===== src/rtl/adc_lvds_pkg.sv =====
// Shared types and defaults for the ADC LVDS capture path.
// Used by the bit-clock, frame and data-lane stages.
package adc_lvds_pkg;

  localparam int ADC_TAP_BITS    = 5;
  localparam int ADC_SERDES_WORD = 8;

  typedef enum logic [2:0] {
    IDLE,
    LOAD,
    SETTLE,
    SAMPLE,
    EVAL,
    DONE,
    FAIL
  } bit_align_state_t;

endpackage


===== src/rtl/adc_word_stable_check.sv =====
// Captures a burst of self-sampled clock words and reports whether
// they were all identical and uniform (all-zeros or all-ones).
module adc_word_stable_check
  import adc_lvds_pkg::*;
#(
  parameter int WordBits    = ADC_SERDES_WORD,
  parameter int SampleCount = 4
) (
  input  logic                clk,
  input  logic                rst_n,
  input  logic                start,
  input  logic [WordBits-1:0] SmplWord,
  output logic                done,
  output logic                stable,
  output logic                value
);

  localparam int CntW = $clog2(SampleCount);
  localparam logic [CntW-1:0] LastIdx =
    CntW'(SampleCount - 1);

  logic                busy;
  logic [CntW-1:0]     cnt;
  logic [WordBits-1:0] first;
  logic                same;
  logic                match;
  logic                uniform;

  assign match   = (SmplWord == first);
  assign uniform = (first == '0) || (first == '1);

  // Word capture: first word is the reference, later words compared.
  always_ff @(posedge clk or negedge rst_n) begin
    if (!rst_n) begin
      busy   <= 1'b0;
      cnt    <= '0;
      first  <= '0;
      same   <= 1'b0;
      done   <= 1'b0;
      stable <= 1'b0;
      value  <= 1'b0;
    end else begin
      done <= 1'b0;
      if (start) begin
        busy <= 1'b1;
        cnt  <= '0;
      end else if (busy) begin
        cnt <= cnt + 1'b1;
        if (cnt == '0) begin
          first <= SmplWord;
          same  <= 1'b1;
        end else begin
          same <= same & match;
        end
        if (cnt == LastIdx) begin
          busy   <= 1'b0;
          done   <= 1'b1;
          stable <= same & match & uniform;
          value  <= first[0];
        end
      end
    end
  end

endmodule


===== src/rtl/adc_bit_clk_align.sv =====
// Bit-clock alignment: sweeps the DCO IDELAY tap until the
// self-sampled clock flips level, then locks on that tap.
module adc_bit_clk_align
  import adc_lvds_pkg::*;
#(
  parameter int TapBits      = ADC_TAP_BITS,
  parameter int WordBits     = ADC_SERDES_WORD,
  parameter int SettleCycles = 16,
  parameter int SampleCount  = 4
) (
  input  logic                BitClkDiv,
  input  logic                BitRstN,
  input  logic                DlyRdy,
  input  logic                Restart,
  input  logic [WordBits-1:0] SmplWord,
  output logic [TapBits-1:0]  DlyTap,
  output logic                DlyLoad,
  output logic                BitClkDone,
  output logic                AlignFail
);

  localparam int CntMax =
    (SettleCycles > SampleCount) ? SettleCycles : SampleCount;
  localparam int CntW = (CntMax > 1) ? $clog2(CntMax) : 1;
  localparam logic [CntW-1:0] SettleLast =
    CntW'(SettleCycles - 1);
  localparam logic [CntW-1:0] SampleLast =
    CntW'(SampleCount - 1);
  localparam logic [TapBits-1:0] LastTap = '1;

  bit_align_state_t state;
  bit_align_state_t stateNext;

  logic [CntW-1:0]    cnt;
  logic [CntW-1:0]    cntNext;
  logic [TapBits-1:0] tapNext;
  logic               refValid;
  logic               refValidNext;
  logic               refVal;
  logic               refValNext;
  logic               abort;

  logic chkStart;
  logic chkDone;
  logic chkStable;
  logic chkValue;

  // FAIL is left only by an explicit restart request.
  assign abort = Restart ||
    (!DlyRdy && (state != IDLE) && (state != FAIL));

  assign chkStart = (state == SETTLE) && (cnt == SettleLast);

  adc_word_stable_check #(
    .WordBits    (WordBits),
    .SampleCount (SampleCount)
  ) u_check (
    .clk      (BitClkDiv),
    .rst_n    (BitRstN),
    .start    (chkStart),
    .SmplWord (SmplWord),
    .done     (chkDone),
    .stable   (chkStable),
    .value    (chkValue)
  );

  // State, counters, reference and registered outputs.
  always_ff @(posedge BitClkDiv or negedge BitRstN) begin
    if (!BitRstN) begin
      state      <= IDLE;
      cnt        <= '0;
      refValid   <= 1'b0;
      refVal     <= 1'b0;
      DlyTap     <= '0;
      DlyLoad    <= 1'b0;
      BitClkDone <= 1'b0;
      AlignFail  <= 1'b0;
    end else begin
      state      <= stateNext;
      cnt        <= cntNext;
      refValid   <= refValidNext;
      refVal     <= refValNext;
      DlyTap     <= tapNext;
      DlyLoad    <= (stateNext == LOAD);
      BitClkDone <= (stateNext == DONE);
      AlignFail  <= (stateNext == FAIL);
    end
  end

  // Next-state, tap advance and reference latch.
  always_comb begin
    stateNext    = state;
    cntNext      = cnt;
    tapNext      = DlyTap;
    refValidNext = refValid;
    refValNext   = refVal;

    unique case (state)
      IDLE: begin
        tapNext      = '0;
        refValidNext = 1'b0;
        if (DlyRdy) stateNext = LOAD;
      end
      LOAD: begin
        cntNext   = '0;
        stateNext = SETTLE;
      end
      SETTLE: begin
        if (cnt == SettleLast) begin
          cntNext   = '0;
          stateNext = SAMPLE;
        end else begin
          cntNext = cnt + 1'b1;
        end
      end
      SAMPLE: begin
        if (cnt == SampleLast) begin
          cntNext   = '0;
          stateNext = EVAL;
        end else begin
          cntNext = cnt + 1'b1;
        end
      end
      EVAL: begin
        if (chkDone) begin
          if (chkStable && refValid &&
              (chkValue != refVal)) begin
            stateNext = DONE;
          end else begin
            if (chkStable && !refValid) begin
              refValidNext = 1'b1;
              refValNext   = chkValue;
            end
            if (DlyTap == LastTap) begin
              stateNext = FAIL;
            end else begin
              tapNext   = DlyTap + 1'b1;
              stateNext = LOAD;
            end
          end
        end
      end
      DONE: stateNext = DONE;
      FAIL: stateNext = FAIL;
      default: stateNext = IDLE;
    endcase

    if (abort) begin
      stateNext    = IDLE;
      cntNext      = '0;
      tapNext      = '0;
      refValidNext = 1'b0;
    end
  end

endmodule


===== config.mk =====
export PLATFORM = ihp-sg13g2
export DESIGN_NAME = adc_bit_clk_align
export DESIGN_NICKNAME = d
export VERILOG_FILES = /design/src/rtl/adc_lvds_pkg.sv /design/src/rtl/adc_word_stable_check.sv /design/src/rtl/adc_bit_clk_align.sv
export SDC_FILE = /design/constraint.sdc
export NUM_CORES = 1
export LEC_CHECK = 0
export BUFFER_PORTS_ARGS = -buffer_cell sg13g2_buf_4
export CAP_MARGIN = 20
export CORE_MARGIN = 20
export CORE_UTILIZATION = 62
export CTS_CLUSTER_DIAMETER = 40
export DETAILED_ROUTE_END_ITERATION = 12
export PLACE_DENSITY_LB_ADDON = 0.05
export SLEW_MARGIN = 0
export SYNTH_ARGS = -nofsm -noshare
export SYNTH_HDL_FRONTEND = slang
export SYNTH_SLANG_ARGS = --single-unit
export TNS_END_PERCENT = 100

===== constraint.sdc =====
create_clock -name BitClkDiv -period 3.1 [get_ports BitClkDiv]
set_input_delay 0.62 -clock BitClkDiv [delete_from_list [all_inputs] [get_ports BitClkDiv]]
set_output_delay 0.62 -clock BitClkDiv [all_outputs]
set_load 0.02 [all_outputs]

### Word-level counts from Yosys, hierarchy flattened

Cells that the tools add are included.

| cells by class | value |
|---|---|
| add/sub/neg operators | 3 |
| eq/ne operators | 21 |
| mux-type cells | 31 |
| bitwise logic cells | 4 |
| reduce and logical (&&, ||, !) cells | 23 |

Operators with widths:

| operator | count |
|---|---|
| 2-to-1 mux 3 bit | 7 |
| case mux 3 bit (7 select lines) | 1 |
| 2-to-1 mux 5 bit | 4 |
| equality test 3 bit, second input constant | 5 |
| 2-to-1 mux 4 bit | 3 |
| != test 3 bit, second input constant | 4 |
| case mux 4 bit (3 select lines) | 1 |
| AND reduction 4 bit | 3 |
| 2-to-1 mux 1 bit | 11 |
| case mux 5 bit (2 select lines) | 1 |
| equality test 8 bit | 1 |
| equality test 8 bit, second input constant | 1 |
| logical NOT 8 bit | 1 |
| equality test 3 x 1 -> 1 bit, second input constant | 2 |
| equality test 3 x 2 -> 1 bit, second input constant | 2 |
| logical AND 1 bit | 6 |
| AND reduction 3 bit | 2 |
| nonzero test 3 bit | 2 |
| adder 5 x 1 -> 5 bit, second input constant | 1 |
| equality test 5 bit, second input constant | 1 |
| adder 4 x 1 -> 4 bit, second input constant | 1 |
| equality test 4 x 2 -> 1 bit, second input constant | 1 |
| equality test 4 bit, second input constant | 1 |
| 2-to-1 mux 2 bit | 2 |
| other kinds (14) | 18 |

| storage, ports and cells | value |
|---|---|
| flip-flop bits (word level) | 32 |
| input port bits | 12 |
| output and inout bits | 8 |
| word-level logic and storage cells | 97 |

### Longest topological paths before layout

Gate-level depths: netlist of the first run.

| logic depth | value |
|---|---|
| depth after elaboration | 7 |
| depth in mapped cells | 7 |
| depth with buffers taken out | 5 |

### Hierarchy

A second synthesis of the first run with hierarchy kept.

| unflattened totals | value |
|---|---|
| cell total of the unflattened synthesis | 181 |
| area, all modules | 3149.7 µm² |

By module, submodules not included:

| module | times used | cells an instance | area an instance (µm²) | seq. area each (µm²) |
|---|---|---|---|---|
| adc_bit_clk_align | 1 | 123 | 1861.5 | 832.8 |
| adc_word_stable_check | 1 | 58 | 1288.2 | 734.8 |

### Worst setup path after synthesis of the first run

OpenSTA, ideal clock, no wires.

| timing | value |
|---|---|
| path type | in2reg |
| from | in SmplWord[7] |
| to | reg u_check.stable |
| library setup time | 118 ps |
| arrival time | 1206 ps |
| required time | 2982 ps |
| setup slack | 1776 ps |
| stages | 5 |
| buffers on the path | 0 |
| cells stage by stage | xor2_1 -> nor4_1 -> and4_1 -> and2_1 -> mux2_1 |

| between the ends | value |
|---|---|
| cells in the longest elaborated chain, start to end | 3 |

RTL lines:

| item | line | text |
|---|---|---|
| start: declaration | adc_bit_clk_align.sv:15 | `input logic [WordBits-1:0] SmplWord,` |
| equality test 8 bit | adc_word_stable_check.sv:29 | `assign match = (SmplWord == first);` |
| AND 1 bit (2 in series) | adc_word_stable_check.sv:58 | `stable <= same & match & uniform;` |
| end signal: assignment | adc_word_stable_check.sv:58 |  |
| end: declaration | adc_word_stable_check.sv:14 | `output logic stable,` |

No other way between the ends.
A chain may end at the register's enable or synchronous reset.

### Final worst setup path of the first run

| timing | value |
|---|---|
| from | reg cnt[0] |
| to | reg u_check.first[7] |

| between the ends | value |
|---|---|
| cells in the longest elaborated chain, start to end | 4 |

RTL lines:

| item | line | text |
|---|---|---|
| start: declaration | adc_bit_clk_align.sv:34 | `logic [CntW-1:0] cnt;` |
| start signal: assignment | adc_bit_clk_align.sv:80 | `cnt <= cntNext;` |
| equality test 4 bit | adc_bit_clk_align.sv:52 | `assign chkStart = (state == SETTLE) && (cnt == SettleLast);` |
| logical AND 1 bit | adc_bit_clk_align.sv:52 |  |
| NOT 1 bit (no line) | n/a |  |
| AND reduction 3 bit (no line) | n/a |  |
| end signal: assignment | adc_word_stable_check.sv:50 | `first <= SmplWord;` |
| end: declaration | adc_word_stable_check.sv:24 | `logic [WordBits-1:0] first;` |

No other way between the ends.

==> results.md, run 1 <==
* Setup CP Type: reg2reg
* Clock sink count at 32
* Initial core utilization at 0.653
* Vias at approximately 1400
* Synth area leader: dfrbpq_1
* Post-synthesis sequential area ratio at 0.497
* Post-route minimum period at 1.43 ns
* Synth Warn # at 1
* RSZ-0062 raised after global routing: false
* Rows at 18
* Register bit count reported by yosys at 32
* Max stage delay cell, worst path: nor4_2
* Post-route worst setup slack at 1.67 ns
* Worst endpoint required time at about 3.2 ns
* TritonRoute pass-1 iters at 4
* Chip width at 111 um
* H-tree levels at 3
* Placed wire-length estimate at 3.99 mm
* Post-CTS Setup Repair Bufs at 0
* Critical Path Fanout Max at 8
* Via-to-Cell Ratio at about 6.5
* Cells after Synth at 182
* Min-Delay Path Class: reg2reg
* Post-Route Skew at around 0.0052 ns
* # DRC at 0
* Vias in the first global route at 1385
* Post-synth top flop: dfrbpq_1
* DR WL/cell at 23.9 um
* CTS resizes at 0
* Post-placement cell count at approximately 200
* Initial antenna violation count at 0
* Period utilization at 0.461
* Final WL at approximately 5.1 mm
* Cts bufs inserted at 9
* Non-filler cells, final at roughly 210
* Power per cell area at between 200 and 250 nW/um2
* Nets at ~230
* Critical Path End Type: flip-flop
* Pleak at about 100 nW
* Max-fanout violation count at 0
* Worst path cell trace: nand3_1 > nor4_2 > nand2b_1 > or3_2 > buf_1 > mux2_2
* CTS tree: done
* Hold Fails Final Rpt at 0
* Hold buffers post-CTS at 0
* Crit-path max cell delay at 0.24 ns
* Final setup fails at 0
* Worst relative slew slack at 0.869
* Share of the synthesized area in the top cell type at 0.497
* Status: completed
* Largest net degree at the start of global routing at 9
* I/O Buffers at 19
* CTS Buffer Depth at 2
* Grt total ovfl at 0
* Fin. max-slew vios at 0
* Tap cells at 0
* Setup TNS at 0 ns
* WHS at between 0.3 and 0.4 ns
* N_diodes at 0
* Global-route usage over all layers at 0.0608
* Place WS at 1.57 ns
* CP bufs+invs at 1
* Root Buffer: buf_4
* Worst-Skew Late Latency at 0.22 ns
* Mean Syn Cell Area at between 15 and 20 um2
* Top delay family on crit path: simple AND/OR/NAND/NOR gates
* Clock transition at the registers of the reported paths at 0.04 ns
* GPL Wtd Cong at 0.487
* Post-DRT Antenna Nets at 0
* Top cells by area, synth: dfrbpq_1 50%, mux2_2 5.1%, xor2_1 4.1%
* Initial DRC Count at 81
* Max_cap viols at 0
* Crit path DAT at roughly 1.5 ns
* Die Height at 111 um
* Maximum clock rate at 700 MHz
* Synthesized cell area at ~3200 um2
* DIE AREA at 12400 um2
* Startpoint types: flip-flop
* Worst-Margin Slew at around 0.33 ns
* Syn nets at 194
* Core Util, Final at 0.734
* Area Overhead vs Synth at 12.5%
* Peak supply drop at 1.37 mV
* First-pass GRT wire length at around 8.2 mm
* Yosys cell types at 30
* Core Region at 4830 um2
* Share of cells above drive strength 1 at 0.192
* Top-level port count at 20
registers in the layout (all words and copies together), names as in the netlist, 2 cells and up:
name           cells
u_check.first      8
DlyTap             5
cnt                4
state              3
u_check.cnt        2
metrics by stage:
step / power (mW) / cell area (um2)
floorplan: 0.615 / 3160
CTS: 0.832 / 3550
global placement: 0.635 / 3420
global route: 0.856 / 3550
detailed placement: 0.638 / 3420
finish: 0.828 / 3550
cells in the final DEF, fill, tap and decap left out, types with 5 or more instances in the layout:
master    instances
mux2_2            8
nor3_1           10
o21ai_1           9
buf_4            28
a22oi_1           5
nor2_1           15
and2_1            8
buf_1            10
a21oi_1           9
dfrbpq_1         32
inv_1             9
nand3_1           5
nand2_1          15
xor2_1            9
cell usage after synthesis, drive strengths merged (3+ instances only):
cell type and instances:
and3 4, and2 8, nor3 10, nand4 4, dfrbpq 32, nor2 15, buf 7, a22oi 5
a221oi 3, nor4 4, xor2 9, nor2b 3, nand3 5, mux2 12, inv 9, nand2b 4
o21ai 9, or2 4, a21o 3, nand2 15, a21oi 9
final cells by class:
type                    instances  area (um2)
fillers                       224        1280
flip-flops and latches         32        1570
clock buffers                   9         131
multi-input cells             134        1450
inverters                       9        49.0
repair buffers                 29         348
tightest hold or removal path: stages, from the launching register on:
cell and delay, ns:
dfrbpq_1 0.19, a21oi_1 0.05, nor3_1 0.04
cells by family after synthesis:
family	share of synthesized area
buf+inv	0.0426
simple gates	0.242
xor+xnor	0.0506
mux	0.0736
flops	0.497
compound gates	0.0948
final timing paths:
| check | startpoint | endpoint | slack, ns | cells past startpoint |
|---|---|---|---|---|
| max in group asynchronous | BitRstN | u_check.first[7]$_DFFE_PN0P_ | 2.02 | 3 |
| min reg2reg | refValid$_DFFE_PN0P_ | refValid$_DFFE_PN0P_ | 0.31 | 2 |
| min in group asynchronous | BitRstN | cnt[1]$_DFFE_PN0P_ | 0.60 | 1 |
| max | cnt[0]$_DFFE_PN0P_ | u_check.first[7]$_DFFE_PN0P_ | 1.67 | 6 |
| max reg2reg | cnt[0]$_DFFE_PN0P_ | u_check.first[7]$_DFFE_PN0P_ | 1.67 | 6 |
| min | refValid$_DFFE_PN0P_ | refValid$_DFFE_PN0P_ | 0.31 | 2 |
power by group:
part / internal [mW] / switching [mW]
Sequential: 0.566 / 0.00752
Combinational: 0.0266 / 0.0321
Clock: 0.106 / 0.0901
routing by layer:
layer	global-route usage	routed length, um
Metal5	0	0
Metal3	0.0891	2170
Metal2	0.160	2640
Metal4	0.00393	282
No activity file was read; power rests on OpenSTA's default activity.
==> inputs of run 2 (changes only) <==
--- a/config.mk
+++ b/config.mk
@@ -5,10 +5,11 @@
 export SDC_FILE = /design/constraint.sdc
 export NUM_CORES = 1
 export LEC_CHECK = 0
+export ABC_AREA = 1
 export BUFFER_PORTS_ARGS = -buffer_cell sg13g2_buf_4
 export CAP_MARGIN = 20
 export CORE_MARGIN = 20
-export CORE_UTILIZATION = 62
+export CORE_UTILIZATION = 53
 export CTS_CLUSTER_DIAMETER = 40
 export DETAILED_ROUTE_END_ITERATION = 12
 export PLACE_DENSITY_LB_ADDON = 0.05
==> constraint.sdc (replaced) <==
create_clock -name BitClkDiv -period 1.2 [get_ports BitClkDiv]
set_input_delay 0.24 -clock BitClkDiv [delete_from_list [all_inputs] [get_ports BitClkDiv]]
set_output_delay 0.24 -clock BitClkDiv [all_outputs]
set_load 0.02 [all_outputs]
==> results.md, run 2 <==
* Grt total ovfl at 0 (unchanged)
* Share of the synthesized area in the top cell type at 0.483 (was 0.497)
* Sequential power share at 0.680 (was 0.692)
* Max_cap viols at 0 (unchanged)
* RSZ-0062 raised after global routing: false (unchanged)
* Post-synthesis sequential area ratio at 0.483 (was 0.497)
* Worst path cell trace: inv_4 > nand3_1 > nand2_1 > nor2_1 > nor2_2 > buf_2 > nand2_2 > nor2_1 > nand2_1 > nand2_1 (was nand3_1 > nor4_2 > nand2b_1 > or3_2 > buf_1 > mux2_2)
* Initial antenna violation count at 0 (unchanged)
* Post-synth top flop: dfrbpq_1 (unchanged)
* Most common cell after layout, fill and taps aside: nand2_1 (was dfrbpq_1)
* Setup CP Type: reg2reg (unchanged)
* WHS at 0.192 ns (was 0.308 ns)
* Register bit count reported by yosys at 32 (unchanged)
* Root Buffer: buf_4 (unchanged)
* Share of cells above drive strength 1 at 0.199 (was 0.192)
* Top-level port count at 20 (unchanged)
* Peak supply drop at 10.9 mV (was 1.37 mV)
* Combinational fraction of design power at 0.082 (was 0.071)
* Biggest register: u_check.first (unchanged)
* Vias at 1569 (was 1384)
* Initial core utilization at 0.552 (was 0.653)
* Top cells by area, synth: dfrbpq_1 48%, nand2_1 11%, nand3_1 4.7% (was dfrbpq_1 50%, mux2_2 5.1%, xor2_1 4.1%)
* Post-synth top cells: 51 x nand2_1, 32 x dfrbpq_1, 28 x inv_1, 21 x nor2_1, 17 x nand3_1 (was 32 x dfrbpq_1, 15 x nand2_1, 15 x nor2_1, 10 x nor3_1)
* Worst-Margin Slew at 0.222 ns (was 0.329 ns)
* Worst-Skew Late Latency at 0.22 ns (about the same)
* Initial DRC Count at 68 (was 81)
* Rows at 20 (was 18)
* Crit path DAT at 1.20 ns (was 1.53 ns)
* Final WL at 5.19 mm (was 5.09 mm)
* Most frequent cells in the layout: 49 x nand2_1, 28 x dfrbpq_1, 28 x inv_1, 28 x buf_4, 21 x nor2_1 (was 32 x dfrbpq_1, 28 x buf_4, 15 x nand2_1, 15 x nor2_1)
* Pleak at 147 nW (was 100 nW)
* Fin. max-slew vios at 0 (unchanged)
* Synth Warn # at 1 (unchanged)
* Mean Syn Cell Area at 14.2 um2 (was 17.3 um2)
* CTS tree: done (unchanged)
* H-tree levels at 3 (unchanged)
* Clock transition at the registers of the reported paths at 0.04 ns (about the same)
* N_diodes at 0 (unchanged)
* Cells after Synth at 229 (was 182)
* Clock power share at 0.239 (was 0.237)
* Hold Fails Final Rpt at 0 (unchanged)
* Global-route usage over all layers at 0.0567 (was 0.0608)
* Via-to-Cell Ratio at 5.68 (was 6.50)
* Die Height at 118 um (was 111 um)
* Post-route minimum period at 1.10 ns (was 1.43 ns)
* Largest registers: u_check.first x8, DlyTap x5, cnt x4 (unchanged)
* Synth area leader: dfrbpq_1 (unchanged)
* Crit-path most repeated cell: nand2_1
* Post-Route Skew at 0.00613 ns (was 0.00519 ns)
* First-pass GRT wire length at 8.90 mm (was 8.18 mm)
* Status: completed (unchanged)
* Max-fanout violation count at 0 (unchanged)
* Period utilization at 0.915 (was 0.461)
* Vias in the first global route at 1574 (was 1385)
* Final setup fails at 0 (unchanged)
* DIE AREA at 14000 um2 (was 12400 um2)
* Worst endpoint required time at 1.30 ns (was 3.20 ns)
* Worst relative slew slack at 0.911 (was 0.869)
* Min-Delay Path Class: in2reg (was reg2reg)
* GPL Wtd Cong at 0.489 (was 0.487)
* CTS Buffer Depth at 2 (unchanged)
* Startpoint types: flip-flop (unchanged)
* Clock sink count at 32 (unchanged)
* Synthesized cell area at 3250 um2 (was 3160 um2)
* Placed wire-length estimate at 4.11 mm (was 3.99 mm)
* Maximum clock rate at 911 MHz (was 700 MHz)
* Yosys cell types at 26 (was 30)
* Syn nets at 241 (was 194)
* Switch Pwr at 0.356 mW (was 0.130 mW)
* Tap cells at 0 (unchanged)
* Largest net degree at the start of global routing at 9 (unchanged)
* Max stage delay cell, worst path: dfrbpq_2 (was nor4_2)
* TritonRoute pass-1 iters at 4 (unchanged)
* Critical Path End Type: flip-flop (unchanged)
* Non-filler cells, final at 276 (was 213)
* Nets at 290 (was 227)
* Post-DRT Antenna Nets at 0 (unchanged)
* Core Region at 5880 um2 (was 4830 um2)
* Setup TNS at 0 ns (unchanged)
* I/O Buffers at 19 (unchanged)
* Power per cell area at 563 nW/um2 (was 233 nW/um2)
* Crit-path max cell delay at 0.22 ns (was 0.24 ns)
* Cts bufs inserted at 9 (unchanged)
* Most common cell in the synthesized netlist: nand2_1 (was dfrbpq_1)
* Critical Path Fanout Max at 5 (was 8)
* Internal at 1.78 mW (was 0.698 mW)
* Post-placement cell count at 257 (was 204)
* Largest register FFs at 8 (unchanged)
* Chip width at 118 um (was 111 um)
* Area Overhead vs Synth at 17.0% (was 12.5%)
* Switching share of total power at 0.167 (was 0.157)
* # DRC at 0 (unchanged)
* DR WL/cell at 18.8 um (was 23.9 um)
-- run 2: worst paths after layout --
| path | start | endpoint | slack (ns) | depth (start not counted) |
|---|---|---|---|---|
| setup / recovery | state[0]$_DFF_PN0_ | DlyTap[1]$_DFFE_PN0P_ | 0.10 | 10 |
| hold / removal | SmplWord[2] | u_check.first[2]$_DFFE_PN0P_ | 0.19 | 3 |
| setup reg to reg | state[0]$_DFF_PN0_ | DlyTap[1]$_DFFE_PN0P_ | 0.10 | 10 |
| hold reg to reg | cnt[0]$_DFFE_PN0P_ | cnt[0]$_DFFE_PN0P_ | 0.31 | 1 |
| min in group asynchronous | BitRstN | u_check.cnt[1]$_DFFE_PN0P_ | 0.23 | 1 |
| max in group asynchronous | BitRstN | DlyLoad$_DFF_PN0_ | 0.68 | 2 |
-- run 2: stage by stage --
| stage | setup WS [ns] | total power [mW] | utilization | cell area (um2) |
|---|---|---|---|---|
| finish | 0.102 | 2.14 | 0.647 | 3800 |
| global route | 0.000559 | 2.23 | 0.647 | 3800 |
| CTS | 0.0312 | 2.14 | 0.630 | 3710 |
| detailed placement | 0.0552 | 1.62 | 0.608 | 3570 |
| global placement | 0.0396 | 1.62 | 0.608 | 3570 |
| floorplan | 0.198 | 1.55 | - | 3250 |
-- run 2: metal layers --
metal	share of wire	vias to the layer above	wire, um	GRT usage
Metal1	-	862	-	-
Metal2	0.51	671	2660	0.143
Metal3	0.45	36	2350	0.0901
Metal4	0.035	0	184	0
Metal5	0	-	0	0
-- run 2: what timing repair did --
action,4_1_cts,5_1_grt
hold buffers,0,0
setup buffers,0,10
setup endpoints to repair,0,10
endpoints found under the hold margin,0,0
gates resized for setup,0,7
-- run 2: cell type report --
| type | count | area, um2 |
|---|---|---|
| multi-input cells | 165 | 1490 |
| repair buffers | 39 | 425 |
| inverters | 31 | 178 |
| fillers | 317 | 2080 |
| clock buffers | 9 | 131 |
| flip-flops and latches | 32 | 1570 |
-- run 2: worst max-delay path, delay by kind of cell, from the launching register on --
| kind | cells | cell delay (ns) |
|---|---|---|
| buffers and inverters | 2 | 0.15 |
| DFF | 1 | 0.22 |
| and+or+nand+nor | 8 | 0.61 |
-- run 2: power groups by stage --
stage	Sequential (mW)	Clock, mW	Combinational (mW)
2_1_floorplan	1.46	0	0.0899
3_3_place_gp	1.46	0	0.159
3_5_place_dp	1.46	0	0.159
4_1_cts	1.45	0.526	0.160
5_1_grt	1.46	0.575	0.197
6_report	1.45	0.511	0.175
-- run 2: kinds of logic after synthesis --
group                  Yosys count  share of synthesized area
AO/OA/AOI/OAI                   31                     0.0910
AND/OR/NAND/NOR                126                      0.327
XOR/XNOR                         7                     0.0313
flip-flops                      32                      0.483
buffers and inverters           32                     0.0620
multiplexers                     1                    0.00559
==> inputs of run 3 (changes only) <==
--- a/config.mk
+++ b/config.mk
@@ -8,7 +8,6 @@
 export ABC_AREA = 1
 export BUFFER_PORTS_ARGS = -buffer_cell sg13g2_buf_4
 export CAP_MARGIN = 20
-export CORE_MARGIN = 20
 export CORE_UTILIZATION = 53
 export CTS_CLUSTER_DIAMETER = 40
 export DETAILED_ROUTE_END_ITERATION = 12
==> results.md, run 3 (synthesis results as in run 2) <==
* First-pass GRT wire length at 8.24 mm (was 8.90 mm)
* N_diodes at 0 (unchanged)
* Worst-Margin Slew at 0.221 ns (was 0.222 ns)
* Clock transition at the registers of the reported paths at 0.04 ns (about the same)
* Crit path DAT at 1.20 ns (about the same)
* Cts bufs inserted at 9 (unchanged)
* GPL Wtd Cong at 0.479 (was 0.489)
* Grt total ovfl at 0 (unchanged)
* Vias at 1493 (was 1569)
* Largest register FFs at 8 (unchanged)
* Most frequent cells in the layout: 50 x nand2_1, 29 x dfrbpq_1, 28 x inv_1, 28 x buf_4, 21 x nor2_1 (was 49 x nand2_1, 28 x dfrbpq_1, 28 x inv_1, 28 x buf_4, 21 x nor2_1)
* Area Overhead vs Synth at 15.9% (was 17.0%)
* Worst path cell trace: nor2_2 > nand2_2 > inv_1 > nor2_1 > nor2_2 > buf_2 > nand2_2 > nor2_1 > nand2_1 > nand2_1 (was inv_4 > nand3_1 > nand2_1 > nor2_1 > nor2_2 > buf_2 > nand2_2 > nor2_1 > nand2_1 > nand2_1)
* Chip width at 113 um (was 118 um)
* Worst-Skew Late Latency at 0.22 ns (about the same)
* Worst relative slew slack at 0.912 (was 0.911)
* Power per cell area at 564 nW/um2 (was 563 nW/um2)
* Die Height at 113 um (was 118 um)
* Filler instances at 327 (was 317)
* Clock sink count at 32 (unchanged)
* # DRC at 0 (unchanged)
* Cell count along the critical path at 10 (unchanged)
* Hold Fails Final Rpt at 0 (unchanged)
* Max_cap viols at 0 (unchanged)
* Top-level port count at 20 (unchanged)
* Root Buffer: buf_4 (unchanged)
* Largest net degree at the start of global routing at 9 (unchanged)
* Largest registers: u_check.first x8, DlyTap x5, cnt x4 (unchanged)
* Status: completed (unchanged)
* Biggest register: u_check.first (unchanged)
* WHS at 0.183 ns (was 0.192 ns)
* CTS tree: done (unchanged)
* Core Region at 5880 um2 (unchanged)
* Global-route usage over all layers at 0.0587 (was 0.0567)
* Peak supply drop at 5.16 mV (was 10.9 mV)
* R2R Path End: DlyTap[1]$_DFFE_PN0P_ (unchanged)
* Pleak at 148 nW (was 147 nW)
* Placed wire-length estimate at 3.94 mm (was 4.11 mm)
* Critical Path Fanout Max at 5 (unchanged)
* Maximum clock rate at 909 MHz (was 911 MHz)
* Rows at 20 (unchanged)
* Initial antenna violation count at 0 (unchanged)
* Setup CP Type: reg2reg (unchanged)
* Reg-to-reg slack, setup at 0.10 ns (about the same)
* Post-Route Skew at 0.00534 ns (was 0.00613 ns)
* Final WL at 5.00 mm (was 5.19 mm)
* Final setup fails at 0 (unchanged)
* Post-route worst setup slack at 0.100 ns (was 0.102 ns)
* Place WS at 0.0475 ns (was 0.0552 ns)
* Fin. max-slew vios at 0 (unchanged)
* Area after DPL at 3570 um2 (unchanged)
* Top delay family on crit path: simple AND/OR/NAND/NOR gates (unchanged)
* Worst setup endpoint: DlyTap[1]$_DFFE_PN0P_ (unchanged)
* CTS Buffer Depth at 2 (unchanged)
* Via-to-Cell Ratio at 5.49 (was 5.68)
* I/O Buffers at 19 (unchanged)
* Fin area at 3760 um2 (was 3800 um2)
* Crit-path max cell delay at 0.22 ns (about the same)
* Reg2Reg Depth at 10 (unchanged)
* Max stage delay cell, worst path: dfrbpq_2 (unchanged)
* Max-fanout violation count at 0 (unchanged)
* Min-Delay Path Class: in2reg (unchanged)
* Share of cells above drive strength 1 at 0.191 (was 0.199)
* Tap cells at 0 (unchanged)
* Post-route minimum period at 1.10 ns (about the same)
* H-tree levels at 3 (unchanged)
* Worst endpoint required time at 1.30 ns (about the same)
* Startpoint types: flip-flop (unchanged)
* Initial DRC Count at 40 (was 68)
* Worst setup path start: state[0]$_DFF_PN0_ (unchanged)
* Post-DRT Antenna Nets at 0 (unchanged)
* Initial core utilization at 0.552 (unchanged)
* R2R Path Start: state[0]$_DFF_PN0_ (unchanged)
* Most common cell after layout, fill and taps aside: nand2_1 (unchanged)
* Vias in the first global route at 1494 (was 1574)
* Critical Path End Type: flip-flop (unchanged)
* Nets at 286 (was 290)
* Period utilization at 0.917 (was 0.915)
* DR WL/cell at 18.4 um (was 18.8 um)
* TritonRoute pass-1 iters at 4 (unchanged)
* DIE AREA at 12800 um2 (was 14000 um2)
* CP bufs+invs at 2 (unchanged)
run 3: cell types whose count changed in the layout (fill, tap and decap cells not counted), sizes merged:
cell / before / now
buf: 48 / 44
run 3: worst register-to-register path, stage by stage (launching register included):
cell and delay, ns:
dfrbpq_2 0.22, nor2_2 0.09, nand2_2 0.08, inv_1 0.05, nor2_1 0.05, nor2_2 0.11, buf_2 0.12, nand2_2 0.08
nor2_1 0.08, nand2_1 0.07, nand2_1 0.03
run 3: where the power goes:
part	internal, mW	switching, mW
Clock	0.273	0.231
Combinational	0.0706	0.0941
Sequential	1.43	0.0189
Total	1.78	0.344
run 3: stage by stage:
step	utilization	instances	TNS, ns	total power [mW]
final	0.640	272	0	2.12
after CTS	0.630	266	0	2.13
after global routing	0.640	272	-0.0515	2.21
after floorplan	-	229	0	1.55
after global placement	0.608	257	0	1.62
after detailed placement	0.608	257	0	1.62
run 3: cell type report:
| cell class | count | area (um2) | area share |
|---|---|---|---|
| Multi-Input combinational cell | 165 | 1480 | 0.394 |
| Inverter | 31 | 181 | 0.0482 |
| Clock buffer | 9 | 131 | 0.0347 |
| Timing Repair Buffer | 35 | 396 | 0.105 |
| Sequential cell | 32 | 1570 | 0.418 |
run 3: per-layer routing:
metal / track usage / vias to the layer above / routed length, um
Metal5: 0 / - / 0
Metal1: - / 852 / -
Metal4: 0 / 0 / 37
Metal2: 0.133 / 629 / 2690
Metal3: 0.104 / 12 / 2280
run 3: worst min-delay path by stage:
stage,from,endpoint,slack (ns),cells after the start
final,SmplWord[5],u_check.first[5]$_DFFE_PN0P_,0.18,3
after detailed placement,refValid$_DFFE_PN0P_,refValid$_DFFE_PN0P_,0.31,2
after global routing,SmplWord[5],u_check.first[5]$_DFFE_PN0P_,0.16,3
after CTS,SmplWord[5],u_check.first[5]$_DFFE_PN0P_,0.17,3
after global placement,refValid$_DFFE_PN0P_,refValid$_DFFE_PN0P_,0.30,2
after floorplan,refValid$_DFFE_PN0P_,refValid$_DFFE_PN0P_,0.28,2
run 3: timing repair:
action | CTS | global route
hold buffers | 0 | 0
setup buffers | 0 | 6
setup endpoints to repair | 0 | 8
gates resized for setup | 0 | 5
